$ cat src/rtl/sc_run_ctrl.sv
// sc_run_ctrl: sequences the CPU reset, counts RUN cycles and ends a run on halt or cycle budget.
// Optional stable-PC loop detection is enabled by defining SC_RUN_CTRL_LOOP_DETECT_EN.
module sc_run_ctrl #(
  parameter int PC_WIDTH     = 32,
  parameter int CNT_WIDTH    = 16,
  parameter int RESET_CYCLES = 2,
  parameter int MAX_CYCLES   = 31,
  parameter int LOOP_CYCLES  = 4
) (
  input  logic                 clk,
  input  logic                 reset,
  input  logic                 start,
  input  logic                 halt,
  input  logic [PC_WIDTH-1:0]  pc,
  output logic                 core_reset,
  output logic                 running,
  output logic                 done,
  output logic                 timeout,
  output logic [CNT_WIDTH-1:0] cycle_count
);

  typedef enum logic [1:0] {
    ST_IDLE  = 2'd0,
    ST_RESET = 2'd1,
    ST_RUN   = 2'd2,
    ST_DONE  = 2'd3
  } state_t;

  localparam int RCW = (RESET_CYCLES > 1) ? $clog2(RESET_CYCLES) : 1;
  localparam logic [RCW-1:0]       RST_LAST = RCW'(RESET_CYCLES - 1);
  localparam logic [RCW-1:0]       RST_ONE  = RCW'(32'd1);
  localparam logic [CNT_WIDTH-1:0] CNT_MAX  = CNT_WIDTH'(MAX_CYCLES);
  localparam logic [CNT_WIDTH-1:0] CNT_ONE  = CNT_WIDTH'(32'd1);

  state_t               state_q, state_d;
  logic [RCW-1:0]       rst_cnt_q, rst_cnt_d;
  logic                 core_reset_q, core_reset_d;
  logic                 running_q, running_d;
  logic                 done_q, done_d;
  logic                 timeout_q, timeout_d;
  logic [CNT_WIDTH-1:0] cycle_count_q, cycle_count_d;
  logic [CNT_WIDTH-1:0] cnt_inc_s;
  logic                 run_entry_s;
  logic                 loop_hit_s;

  assign cnt_inc_s = cycle_count_q + CNT_ONE;

`ifdef SC_RUN_CTRL_LOOP_DETECT_EN
  localparam int LCW = $clog2(LOOP_CYCLES);
  localparam logic [LCW-1:0] LOOP_LAST = LCW'(LOOP_CYCLES - 2);
  localparam logic [LCW-1:0] LOOP_ONE  = LCW'(32'd1);

  logic [PC_WIDTH-1:0] pc_q, pc_d;
  logic                pc_vld_q, pc_vld_d;
  logic [LCW-1:0]      stable_q, stable_d;
  logic                pc_same_s;

  // The first RUN edge has no previous PC to compare against, hence pc_vld.
  assign pc_same_s  = pc_vld_q && (pc == pc_q);
  assign loop_hit_s = pc_same_s && (stable_q == LOOP_LAST);

  // Loop-detect next state: track PC and count consecutive unchanged edges.
  always_comb begin
    pc_d     = pc_q;
    pc_vld_d = pc_vld_q;
    stable_d = stable_q;
    if (run_entry_s) begin
      pc_vld_d = 1'b0;
      stable_d = {LCW{1'b0}};
    end else if (state_q == ST_RUN) begin
      pc_d     = pc;
      pc_vld_d = 1'b1;
      if (pc_same_s) begin
        stable_d = stable_q + LOOP_ONE;
      end else begin
        stable_d = {LCW{1'b0}};
      end
    end else begin
      pc_vld_d = pc_vld_q;
    end
  end

  // Loop-detect registers.
  always_ff @(posedge clk or posedge reset) begin
    if (reset) begin
      pc_q     <= {PC_WIDTH{1'b0}};
      pc_vld_q <= 1'b0;
      stable_q <= {LCW{1'b0}};
    end else begin
      pc_q     <= pc_d;
      pc_vld_q <= pc_vld_d;
      stable_q <= stable_d;
    end
  end
`else
  localparam int UNUSED_LOOP_CYCLES = LOOP_CYCLES;
  logic unused_pc_s;

  assign unused_pc_s = ^pc;
  assign loop_hit_s  = 1'b0;
`endif

  // Run FSM next state and registered-output values.
  always_comb begin
    state_d       = state_q;
    rst_cnt_d     = rst_cnt_q;
    core_reset_d  = core_reset_q;
    running_d     = running_q;
    done_d        = done_q;
    timeout_d     = timeout_q;
    cycle_count_d = cycle_count_q;
    run_entry_s   = 1'b0;
    case (state_q)
      ST_IDLE, ST_DONE: begin
        core_reset_d = 1'b1;
        running_d    = 1'b0;
        if (start) begin
          state_d       = ST_RESET;
          rst_cnt_d     = {RCW{1'b0}};
          done_d        = 1'b0;
          timeout_d     = 1'b0;
          cycle_count_d = {CNT_WIDTH{1'b0}};
        end else begin
          state_d = state_q;
        end
      end
      ST_RESET: begin
        if (rst_cnt_q == RST_LAST) begin
          state_d      = ST_RUN;
          core_reset_d = 1'b0;
          running_d    = 1'b1;
          run_entry_s  = 1'b1;
        end else begin
          rst_cnt_d = rst_cnt_q + RST_ONE;
        end
      end
      ST_RUN: begin
        cycle_count_d = cnt_inc_s;
        // Halt (or a detected loop) takes priority over the budget at the same edge.
        if (halt || loop_hit_s) begin
          state_d      = ST_DONE;
          done_d       = 1'b1;
          timeout_d    = 1'b0;
          running_d    = 1'b0;
          core_reset_d = 1'b1;
        end else if (cnt_inc_s == CNT_MAX) begin
          state_d      = ST_DONE;
          done_d       = 1'b1;
          timeout_d    = 1'b1;
          running_d    = 1'b0;
          core_reset_d = 1'b1;
        end else begin
          state_d = ST_RUN;
        end
      end
      default: begin
        state_d      = ST_IDLE;
        core_reset_d = 1'b1;
        running_d    = 1'b0;
      end
    endcase
  end

  // State and output registers.
  always_ff @(posedge clk or posedge reset) begin
    if (reset) begin
      state_q       <= ST_IDLE;
      rst_cnt_q     <= {RCW{1'b0}};
      core_reset_q  <= 1'b1;
      running_q     <= 1'b0;
      done_q        <= 1'b0;
      timeout_q     <= 1'b0;
      cycle_count_q <= {CNT_WIDTH{1'b0}};
    end else begin
      state_q       <= state_d;
      rst_cnt_q     <= rst_cnt_d;
      core_reset_q  <= core_reset_d;
      running_q     <= running_d;
      done_q        <= done_d;
      timeout_q     <= timeout_d;
      cycle_count_q <= cycle_count_d;
    end
  end

  assign core_reset  = core_reset_q;
  assign running     = running_q;
  assign done        = done_q;
  assign timeout     = timeout_q;
  assign cycle_count = cycle_count_q;

endmodule

$ cat config.mk
export PLATFORM = asap7
export DESIGN_NAME = sc_run_ctrl
export DESIGN_NICKNAME = d
export VERILOG_FILES = /design/src/rtl/sc_run_ctrl.sv
export SDC_FILE = /design/constraint.sdc
export NUM_CORES = 1
export LEC_CHECK = 0
export BUFFER_PORTS_ARGS = -buffer_cell BUFx2_ASAP7_75t_R
export CORE_UTILIZATION = 45
export CORNER = TC
export DETAILED_ROUTE_END_ITERATION = 8
export PLACE_DENSITY = 0.8
export SLEW_MARGIN = 20
export SYNTH_ARGS = -nofsm -noshare
export SYNTH_HDL_FRONTEND = slang
export SYNTH_SLANG_ARGS = --single-unit
$ cat constraint.sdc
# times in ps, capacitances in fF
create_clock -name clk -period 314 [get_ports clk]
set_clock_uncertainty 20 [all_clocks]
set_input_delay 78.5 -clock clk [delete_from_list [all_inputs] [get_ports clk]]
set_output_delay 78.5 -clock clk [all_outputs]
set_load 1 [all_outputs]
* Word-level counts from Yosys, hierarchy flattened
Index checks and enable logic that the tools add are counted.
** Storage, ports and cells
- Bits in registers :: 23
- Output and inout bits :: 20
** Operators by class
- Eq/ne operators :: 7
- Reduce and logical (&&, ||, !) cells :: 9
- Add/subtract/negate cells :: 2
- Multiplexer cells :: 21
** Operators by type and width (count)
- case mux 16 bit (2 select lines) :: 1
- adder 16 x 1 -> 16 bit (second input constant) :: 1
- equality test 16 x 5 -> 1 bit (second input constant) :: 1
- 2-to-1 mux 16 bit :: 1
- 2-to-1 mux 1 bit :: 11
- AND reduction 2 bit :: 4
- case mux 1 bit (2 select lines) :: 3
- case mux 1 bit (3 select lines) :: 2
- case mux 2 bit (3 select lines) :: 1
- equality test 2 bit (second input constant) :: 2
- 2-to-1 mux 2 bit :: 2
- != test 2 bit (second input constant) :: 2
- nonzero test 2 bit :: 2
- != test 3 bit (second input constant) :: 1
- AND reduction 3 bit :: 1
- equality test 2 x 1 -> 1 bit (second input constant) :: 1
- zero test 2 bit :: 1
- OR reduction 2 bit :: 1
- adder 1 bit (second input constant) :: 1

* Depth between registers and ports, before layout
Gate-level depths: netlist of run 1.
- Depth in word-level cells :: 5
- Depth in mapped cells :: 7
- Gate-level depth less buffers :: 6

* Worst setup path before layout of run 1
No wires, ideal clock.
- Path type :: register to register
- From :: reg cycle_count_q[4] (netlist: cycle_count[4])
- To :: reg running_q (netlist: running)
- Setup time :: 20.8 ps
- Period minus slack after synthesis :: 347.6 ps
- Path slack :: -33.6 ps
- Required time :: 273.2 ps
- Cell stages (with the launch flop) :: 8
- Arrival :: 306.8 ps
- Cell sequence :: DFFASRHQNx1 OR5x1 BUFx6f OR4x1 NOR2x2 XNOR2x1 OA31x2 AO32x2
** Between the ends
- Word-level cells in the longest chain between the ends :: 4
** RTL lines
- start, declared :: line 41 : logic [CNT_WIDTH-1:0] cycle_count_q, cycle_count_d;
- start signal, assigned :: line 173 : cycle_count_q <= {CNT_WIDTH{1'b0}};
- start signal, assigned :: line 181 : cycle_count_q <= cycle_count_d;
- adder 16 x 1 -> 16 bit :: line 46 : assign cnt_inc_s = cycle_count_q + CNT_ONE;
- equality test 16 x 5 -> 1 bit :: line 146 : end else if (cnt_inc_s == CNT_MAX) begin
- != test 3 bit (no line)
- AND reduction 2 bit (no line)
- end signal, assigned :: line 178 : running_q <= running_d;
- end, declared :: line 38 : logic running_q, running_d;
Every way passes these cells.
A chain may end at the register's enable or synchronous reset.

* Final worst setup path of run 1
- From :: reg cycle_count_q[0] (netlist: cycle_count[0])
- To :: reg running_q (netlist: running)
The elaborated chain is that of the path after synthesis.

==> summary.md, run 1 <==
| Metric | Value |
|---|---|
| Multi-input logic area | `approximately 9 sq um` |
| LEAKAGE | `about 20 nW` |
| First-pass GRT wire length | `around 620 microns` |
| Routed wire per std cell | `1.49 microns` |
| Slew HR | `roughly three fifths` |
| Register-to-Register Path Depth | `6` |
| Row count | `24` |
| CTS max path bufs | `2` |
| Htree depth | `1` |
| Synthesized area | `approximately 20 sq um` |
| Register-to-register setup slack | `-6 ps` |
| Sequential area share after synthesis | `44.9%` |
| Port Buffers | `23` |
| Initial Utilization | `around 46%` |
| CP Data Arrival Time | `338 ps` |
| Postcts setup bufs | `0` |
| CTS root buf | `BUFx2` |
| Clk Latency, worst-skew pair | `roughly 50 ps` |
| Synth warnings | `1` |
| Worst setup slack after placement | `-1.38 ps` |
| Crit. End Element | `flop` |
| GP Congestion | `around 0.5` |
| Yosys top cell area share | `between 40 and 50%` |
| Final Cell Area | `approximately 25 sq um` |
| Achievable frequency | `roughly 3100 MHz` |
| Die area | `about 73 sq um` |
| Hold buffer count at CTS | `0` |
| Crit path max fanout | `3` |
| Synth cell types | `27` |
| Core box area | `between 40 and 50 sq um` |
| Remaining global-route overflow | `0` |
| Antenna viol nets, final | `0` |
| RSZ-0062 raised after global routing | `yes` |
| Gr usage total | `6.37%` |
| Resize count post-CTS | `0` |
| Ratio of cells with drive above 1 in the final layout | `31.9%` |
| Final net count | `about 240` |
| Dpl cell area | `24.5 sq um` |
| Syn_area_per_cell | `0.136 sq um` |
| Most frequent cells in the layout | `26 x INVx1, 26 x BUFx2, 23 x DFFASRHQNx1, 23 x TIEHIx1` |
| Setup TNS | `-6.52 ps` |
| Post-synth top area cell | `DFFASRHQNx1` |
| Worst Hold Class | `primary input to flop` |
| RR Startpoint | `cycle_count[0]` |
| I/O pins | `56` |
| Setup Crit Path Kind | `flop to flop` |
| Vias per cell | `about 6` |
| Worst-Margin Slew | `between 100 and 150 ps` |
| Crit path from | `cycle_count[0]` |
| Layout Area Growth over Synthesis | `28.5%` |
| # Max-Cap Violations | `0` |
| Worst VDD drop | `~3.1 mV` |
| Synthesis-stage register bit count | `23` |
| Drt pass-1 iters | `2` |
| Fillers | `approximately 240` |
| Setup ws final | `-5.65 ps` |
| Final hold violation count | `0` |
| Drt drc | `0` |
| FF/Latch Area | `8.72 sq um` |
| Total CTS buffers | `3` |
| Max-slew violations | `0` |
| Largest net degree at the start of global routing | `16` |
| CTS tree | `built` |
| Clock-pin slew on the worst setup and hold paths | `around 42 ps` |
| Minimum clock period | `about 320 ps` |
| WP data required | `333 ps` |
| Pwr dens | `roughly 11000 mW/mm^2` |
| Vias | `between 1500 and 2000` |
| CP endpoint | `running` |
| Startpoint Class | `flop` |
| Synth area leaders | `DFFASRHQNx1 45%, AO21x1 8.1%, INVx1 5.9%` |
| Tcrit/Tclk final | `102%` |
| Setup Viol. Count Final | `2` |
| Dpl hpwl | `289 microns` |
| Vias in the first global route | `between 1000 and 1500` |
| FF-to-FF End | `running` |
| Chip Height | `between 8 and 9 microns` |
| Outcome | `complete, but fails checks` |
| Post-Route WL | `375 microns` |
| Die X | `around 8.6 microns` |
| Post-Synthesis Cells | `143` |
| Failing checks | `setup timing` |
| # clock sinks | `23` |
| # diodes | `0` |
| Iteration-0 DRC Markers | `19` |
## cells by family (layout without fill, tap and decap cells)
kind of cell             after synthesis  after routing  synth area share, %
AO/OA/AOI/OAI                         45             45                 24.4
AND/OR/NAND/NOR                       37             37                 18.1
buffers and inverters                 32             71                 8.48
flip-flops                            23             23                 44.9
XOR/XNOR                               3              3                 2.55
adder cells (fa/ha/maj)                2              2                 1.35
other                                  1             23                0.225
## metal layers
| layer | global-route usage [%] | part of all wire [%] | up-vias | wire (microns) |
|---|---|---|---|---|
| M6 | 0 | 0 | 0 | 0 |
| M2 | 13.9 | 38 | 866 | 142 |
| M3 | 13.1 | 52 | 74 | 194 |
| M7 | 0 | 0 | - | 0 |
| M1 | - | - | 593 | - |
| M5 | 2.47 | 4.0 | 0 | 15 |
| M4 | 1.43 | 6.1 | 18 | 23 |
## stage by stage
step	util (%)	instances	power (mW)	hold slack, ps
floorplan	-	165	0.204	36.0
global placement	57.9	248	0.226	38.1
detailed placement	57.9	248	0.226	39.1
CTS	58.9	252	0.276	27.5
global route	58.9	252	0.285	27.7
finish	58.9	252	0.275	27.7
## worst max-delay path, stage by stage (launching register included)
cell	delay [ps]
DFFASRHQNx1	70
OR5x1	59
OR4x1	51
NOR2x2	18
XNOR2x1	28
OA31x2	33
AO32x2	28
## worst min-delay path by stage
stage	from	to	slack [ps]	cells past startpoint
finish	halt	timeout	28	3
global route	halt	timeout	28	3
CTS	halt	timeout	28	3
global placement	timeout	timeout	38	1
floorplan	timeout	timeout	36	1
detailed placement	timeout	timeout	39	1
## cell usage after synthesis
cell type,count
BUFx2,5
AND2x2,2
AO32x1,6
OR2x2,3
DFFASRHQNx1,23
OA21x2,7
AO32x2,1
OR3x1,6
NOR2x1,2
INVx1,26
BUFx6f,1
AOI21x1,3
OA211x2,1
NAND2x1,6
AND3x1,6
OR5x1,3
XNOR2x2,2
AND5x1,1
TIEHIx1,1
OR4x1,4
NOR2x2,1
OAI21x1,8
OA31x2,1
AND4x1,3
XNOR2x1,1
MAJx2,2
AO21x1,18
## registers in the layout, indices dropped and copies added, names as in the netlist
name,count
cycle_count,16
state_q,2
timeout,1
running,1
done,1
core_reset,1
rst_cnt_q,1
## final cells by class
cell class                      count  area share [%]
Multi-Input combinational cell     87            36.1
Inverter                           26            4.56
Tap cell                           48            5.61
Clock buffer                        4            1.69
Tie cell                           23            4.03
Timing Repair Buffer               41            13.0
Sequential cell                    23            35.0
## report_power, final
group / total, mW / switching, mW / internal (mW) / leakage [nW]
clock: 0.0505 / 0.0273 / 0.0232 / 0.512
combinational: 0.134 / 0.0741 / 0.0601 / 16.0
sequential: 0.0904 / 0.0122 / 0.0782 / 3.48
## what timing repair did
action                     in CTS  in global routing
setup endpoints to repair       3                  4
hold endpoints to repair        0                  0
pin swaps                       1                  2
Power figures use the tool's default switching activity.
==> run 2: changes to the inputs <==
--- a/config.mk
+++ b/config.mk
@@ -9,6 +9,7 @@
 export CORE_UTILIZATION = 45
 export CORNER = TC
 export DETAILED_ROUTE_END_ITERATION = 8
+export HOLD_SLACK_MARGIN = 15.0
 export PLACE_DENSITY = 0.8
 export SLEW_MARGIN = 20
 export SYNTH_ARGS = -nofsm -noshare
==> constraint.sdc (replaced) <==
# times in ps, capacitances in fF
create_clock -name clk -period 314 [get_ports clk]
set_clock_uncertainty 20 [all_clocks]
set_input_delay 62.8 -clock clk [delete_from_list [all_inputs] [get_ports clk]]
set_output_delay 62.8 -clock clk [all_outputs]
set_load 1 [all_outputs]
==> run 2 against run 1 <==
The run still ends with setup timing unresolved. Sequential share of layout area fell by 0.20 points. Utilization up 0.34 points. Worst setup slack worse by 0.31 ps. Sequential power about the same. Register-to-register slack barely moved. Power about the same. Fmax is essentially flat. Clock-buffer cell count is the same. Critical path type unchanged. Largest cell class unchanged. Largest power group unchanged. Highest routed layer unchanged.
==> summary.md, run 2 (same netlist as run 1, synthesis figures left out) <==
| Metric | Value |
|---|---|
| Row count | `24 (unchanged)` |
| Critical path cell sequence | `OR5x1, OR4x1, NOR2x2, XNOR2x1, OA31x2, AO32x2` |
| Total CTS buffers | `3 (unchanged)` |
| Clk Latency, worst-skew pair | `50 ps (about the same)` |
| Setup TNS | `-7.36 ps (-0.833 ps)` |
| WP data required | `332 ps (about the same)` |
| Crit. End Element | `flop` |
| I/O pins | `56 (unchanged)` |
| Routed wire per std cell | `1.48 microns (-0.52%)` |
| RSZ-0062 raised after global routing | `yes` |
| # Max-Cap Violations | `0 (unchanged)` |
| Initial Utilization | `45.9% (unchanged)` |
| Critical path buffers and inverters | `0 (unchanged)` |
| Vias | `1566 (+0.97%)` |
| Outcome | `complete, but fails checks` |
| Clock-pin slew on the worst setup and hold paths | `42 ps (about the same)` |
| Vias per cell | `6.17 (+0.17%)` |
| # diodes | `0 (unchanged)` |
| Die area | `73.4 sq um (unchanged)` |
| Achievable frequency | `3130 MHz (about the same)` |
| Most frequent cells in the layout | `28 x BUFx2, 26 x INVx1, 23 x DFFASRHQNx1, 23 x TIEHIx1` |
| Layout Area Growth over Synthesis | `29.2%` |
| Post-Route WL | `376 microns (+0.27%)` |
| Minimum clock period | `320 ps (+0.312 ps)` |
| Iteration-0 DRC Markers | `23 (+4)` |
| CTS max path bufs | `2 (unchanged)` |
| LEAKAGE | `20.2 nW (+0.68%)` |
| Port Buffers | `23 (unchanged)` |
| Dpl hpwl | `289 microns (unchanged)` |
| Drt drc | `0 (unchanged)` |
| Largest register FFs | `16 (unchanged)` |
| Worst VDD drop | `3.06 mV (about the same)` |
| Worst setup slack after placement | `-1.38 ps (unchanged)` |
| Final hold violation count | `0 (unchanged)` |
| Leading cell type in the layout, fill and taps excluded | `BUFx2` |
| Largest net degree at the start of global routing | `16 (unchanged)` |
| Chip Height | `8.57 microns (unchanged)` |
| Ratio of cells with drive above 1 in the final layout | `32.5% (+0.66 points)` |
| Pwr dens | `11000 mW/mm^2 (-0.53%)` |
| Gr usage total | `6.41% (+0.039 points)` |
| Worst-Margin Slew | `122 ps (-0.159 ps)` |
| # clock sinks | `23 (unchanged)` |
| Fillers | `240 (+0.84%)` |
| Crit path max fanout | `3 (unchanged)` |
| Core box area | `42.3 sq um (unchanged)` |
| Setup Crit Path Kind | `flop to flop` |
| Antenna viol nets, final | `0 (unchanged)` |
| Slew HR | `61.8% (about the same)` |
| Max-slew violations | `0 (unchanged)` |
| Resize count post-CTS | `0 (unchanged)` |
| CTS tree | `built` |
| Htree depth | `1 (unchanged)` |
| Slowest library cell on the worst path | `DFFASRHQNx1` |
| Setup Viol. Count Final | `3 (+1)` |
| CP delay by family, top | `simple AND/OR/NAND/NOR gates` |
| CTS root buf | `BUFx2` |
| Setup ws final | `-5.96 ps (-0.312 ps)` |
| Slowest stage delay, CP | `70 ps (about the same)` |
| Remaining global-route overflow | `0 (unchanged)` |
| Worst Hold Class | `primary input to flop` |
| Die X | `8.57 microns (unchanged)` |
| GP Congestion | `0.506 (unchanged)` |
| Drt pass-1 iters | `3 (+1)` |
| Failing checks | `setup timing` |
| Final net count | `243 (+0.83%)` |
| Vias in the first global route | `1432 (+0.70%)` |
| CP Data Arrival Time | `338 ps (about the same)` |
| Tcrit/Tclk final | `102% (about the same)` |
| Startpoint Class | `flop` |
| First-pass GRT wire length | `622 microns (+0.48%)` |
## run 2: worst paths after layout
check | startpoint | end | slack [ps] | depth (start not counted)
max | cycle_count[0] | running | -6 | 6
min | halt | timeout | 28 | 4
max reg2reg | cycle_count[0] | running | -6 | 6
min reg2reg | timeout | timeout | 36 | 1
max in group asynchronous | reset | cycle_count[8] | 165 | 4
min in group asynchronous | reset | cycle_count[0] | 30 | 3
## run 2: metal layers
| layer | vias to the layer above | GRT usage (%) | wire length (microns) |
|---|---|---|---|
| M1 | 597 | - | - |
| M2 | 870 | 13.9 | 141 |
| M3 | 81 | 13.1 | 193 |
| M4 | 18 | 1.37 | 23 |
| M5 | 0 | 2.76 | 17 |
| M6 | 0 | 0 | 0 |
| M7 | - | 0 | 0 |
## run 2: stage by stage
stage	instance area [sq um]	power (mW)	instances	utilization, %	hold slack [ps]
after floorplan	20.4	0.204	165	-	36.0
after global placement	24.5	0.226	248	57.9	38.1
after detailed placement	24.5	0.226	248	57.9	39.1
after CTS	25.1	0.276	254	59.3	27.6
after global routing	25.1	0.286	254	59.3	28.2
final	25.1	0.275	254	59.3	28.1
## run 2: cell type report
cell class	count	area, sq um	area share (%)
multi-input cells	87	9.01	35.9
flip-flops and latches	23	8.72	34.7
repair buffers	43	3.40	13.5
well taps	48	1.40	5.58
inverters	26	1.14	4.53
tie cells	23	1.01	4.01
clock buffers	4	0.423	1.69
## run 2: where the power goes
group	switching (mW)	total (mW)	leakage [nW]	internal, mW
Sequential	0.0122	0.0904	3.48	0.0782
Combinational	0.0740	0.134	16.2	0.0604
Clock	0.0272	0.0505	0.512	0.0232
Total	0.113	0.275	20.2	0.162
## run 2: worst register-to-register path, delay by kind of cell (launching register included)
family,cells,stage delay [ps]
AO/OA/AOI/OAI,2,62
flip-flops,1,70
AND/OR/NAND/NOR,3,128
XOR/XNOR,1,28
## run 2: what timing repair did
| item | CTS | global route |
|---|---|---|
| setup buffers | 0 | 0 |
| endpoints found under the hold margin | 13 | 0 |
| pin swaps | 1 | 2 |
| hold buffers | 2 | 0 |
| setup endpoints to repair | 3 | 4 |
==> run 3: changes to the inputs <==
--- a/config.mk
+++ b/config.mk
@@ -10,7 +10,7 @@
 export CORNER = TC
 export DETAILED_ROUTE_END_ITERATION = 8
 export HOLD_SLACK_MARGIN = 15.0
-export PLACE_DENSITY = 0.8
+export PLACE_DENSITY = 0.77
 export SLEW_MARGIN = 20
 export SYNTH_ARGS = -nofsm -noshare
 export SYNTH_HDL_FRONTEND = slang
==> run 3 against run 2 <==
The flow still finishes with violations (setup timing). Fmax up 0.52%. Power decreased by 1.4%. Utilization shrank 0.10 points. Sequential cell count unchanged. Die area stayed put. Sequential power barely moved. Combinational power rose by 6%. Via count grew 2.2%. Critical endpoint unchanged. Highest routed layer unchanged.
==> summary.md, run 3 (same netlist as run 1, synthesis figures left out) <==
| Metric | Value |
|---|---|
| RR Startpoint | `cycle_count[0]` |
| Worst-Margin Slew | `108 ps (-14.6 ps)` |
| FF-to-FF End | `running` |
| Register-to-register setup slack | `-4 ps (+2 ps)` |
| M3 WL post-DR | `214 microns (+11%)` |
| Iteration-0 DRC Markers | `20 (-13%)` |
| Crit. End Element | `flop` |
| # clock sinks | `23 (unchanged)` |
| Critical path cell sequence | `OR5x1, OR4x1, NOR2x2, XNOR2x1, OA31x2, AO32x2` |
| Die area | `73.4 sq um (unchanged)` |
| Drt drc | `0 (unchanged)` |
| Clk Latency, worst-skew pair | `48 ps (about the same)` |
| Layout Area Growth over Synthesis | `29.0%` |
| Max-slew violations | `0 (unchanged)` |
| Final hold violation count | `0 (unchanged)` |
| I/O pins | `56 (unchanged)` |
| Routed wire per std cell | `1.55 microns (+4.9%)` |
| Tcrit/Tclk final | `101% (-0.53 points)` |
| Setup Crit Path Kind | `flop to flop` |
| Post-Route WL | `396 microns (+5.3%)` |
| Achievable frequency | `3140 MHz (+0.52%)` |
| M4 WL | `35 microns (+52%)` |
| Resize count post-CTS | `0 (unchanged)` |
| First-pass GRT wire length | `681 microns (+9.5%)` |
| CP Data Arrival Time | `331 ps (-7 ps)` |
| Initial Utilization | `45.9% (unchanged)` |
| Die X | `8.57 microns (unchanged)` |
| Final net count | `244 (+0.41%)` |
| Dpl cell area | `24.5 sq um (unchanged)` |
| Core box area | `42.3 sq um (unchanged)` |
| Slew HR | `66.4% (+4.6 points)` |
| Chip Height | `8.57 microns (unchanged)` |
| GP Congestion | `0.505 (about the same)` |
| Gr usage total | `6.93% (+0.52 points)` |
| M2 WL | `133 microns (-5.7%)` |
| Most frequent cells in the layout | `29 x BUFx2, 26 x INVx1, 23 x DFFASRHQNx1, 23 x TIEHIx1, 19 x BUFx3` |
| Worst setup slack after placement | `0.0332 ps (+1.41 ps)` |
| Remaining global-route overflow | `0 (unchanged)` |
| Outcome | `complete, but fails checks` |
| Drt pass-1 iters | `3 (unchanged)` |
| Dpl hpwl | `307 microns (+6.1%)` |
| # diodes | `0 (unchanged)` |
| Total CTS buffers | `3 (unchanged)` |
| LEAKAGE | `19.9 nW (-1.1%)` |
| Largest register FFs | `16 (unchanged)` |
| Crit path max fanout | `3 (unchanged)` |
| Worst VDD drop | `2.47 mV (-19%)` |
| Setup ws final | `-4.30 ps (+1.67 ps)` |
| CP endpoint | `running` |
| Row count | `24 (unchanged)` |
| Sw Pwr | `0.115 mW (+1.8%)` |
| Clk pwr share | `14.3% (-4.0 points)` |
| Htree depth | `1 (unchanged)` |
| Vias in the first global route | `1563 (+9.1%)` |
| Clock-pin slew on the worst setup and hold paths | `38 ps (-4 ps)` |
| Leading cell type in the layout, fill and taps excluded | `BUFx2` |
| Slowest stage delay, CP | `67 ps (-3 ps)` |
| WHS | `26.5 ps (-1.57 ps)` |
| Port Buffers | `23 (unchanged)` |
| Vias per cell | `6.28 (+1.8%)` |
| Setup Viol. Count Final | `2 (-1)` |
| Ratio of cells with drive above 1 in the final layout | `32.9% (+0.33 points)` |
| Final Cell Area | `25.0 sq um (-0.17%)` |
| # Max-Cap Violations | `0 (unchanged)` |
| Internal power | `0.156 mW (-3.7%)` |
| Logic pwr share | `52.4% (+3.6 points)` |
| Uppermost layer routed | `M5` |
| CTS root buf | `BUFx2` |
| Sequential power share | `33.3% (+0.5 points)` |
| WP data required | `327 ps (-6 ps)` |
| Antenna viol nets, final | `0 (unchanged)` |
| CTS max path bufs | `2 (unchanged)` |
| Worst Hold Class | `primary input to asynchronous set/reset pin` |
| CTS tree | `built` |
| Startpoint Class | `flop` |
| Vias | `1601 (+2.2%)` |
| Largest net degree at the start of global routing | `16 (unchanged)` |
| Setup TNS | `-4.84 ps (+2.51 ps)` |
| Crit path from | `cycle_count[0]` |
| Slowest library cell on the worst path | `DFFASRHQNx1` |
| RSZ-0062 raised after global routing | `yes` |
| Pwr dens | `10800 mW/mm^2 (-1.3%)` |
| Failing checks | `setup timing` |
| Sw Ratio | `42.6% (+1.3 points)` |
| Register-to-Register Path Depth | `6 (unchanged)` |
| Minimum clock period | `318 ps (-1.67 ps)` |
run 3: cell types whose count changed in the layout (fill, tap and decap cells not counted), sizes merged:
cell,delta
BUF,+1
run 3: per-layer routing:
metal | vias to the layer above | global-route usage [%]
M1 | 599 | -
M2 | 878 | 14.9
M3 | 106 | 14.9
M4 | 18 | 1.48
M5 | 0 | 2.18
M6 | 0 | 0
M7 | - | 0
run 3: layout make-up:
type,instances,area (sq um)
Fill cell,242,17.3
Multi-Input combinational cell,87,9.01
Sequential cell,23,8.72
Timing Repair Buffer,44,3.48
Tap cell,48,1.40
Inverter,26,1.14
Tie cell,23,1.01
Clock buffer,4,0.292
run 3: worst min path at each step:
stage                       endpoint
after floorplan              timeout
after global placement       timeout
after detailed placement     timeout
after CTS                    running
after global routing      state_q[1]
final                     state_q[1]
run 3: critical path, delay by kind of cell (launching register included):
kind            cells  cell delay [ps]
compound gates      2               62
xor+xnor            1               27
flops               1               67
simple gates        3              126
run 3: repair_timing:
item,4_1_cts,5_1_grt
hold endpoints to repair,11,0
endpoints found under the setup margin,2,5
pin swaps,2,0
hold buffers,2,0
setup buffers,0,1
gates cloned,0,0
run 3: power by group through the flow:
stage / registers [mW] / clock network (mW) / logic (mW)
3_5_place_dp: 0.0923 / 0 / 0.139
5_1_grt: 0.0911 / 0.0414 / 0.149
6_report: 0.0902 / 0.0389 / 0.142
4_1_cts: 0.0899 / 0.0395 / 0.140
3_3_place_gp: 0.0919 / 0 / 0.136
2_1_floorplan: 0.0913 / 0 / 0.113
run 3: per-stage QoR:
stage / power [mW] / instances / utilization [%]
CTS: 0.269 / 254 / 59.0
global placement: 0.228 / 248 / 57.9
detailed placement: 0.231 / 248 / 57.9
finish: 0.271 / 255 / 59.2
floorplan: 0.204 / 165 / -
global route: 0.282 / 255 / 59.2
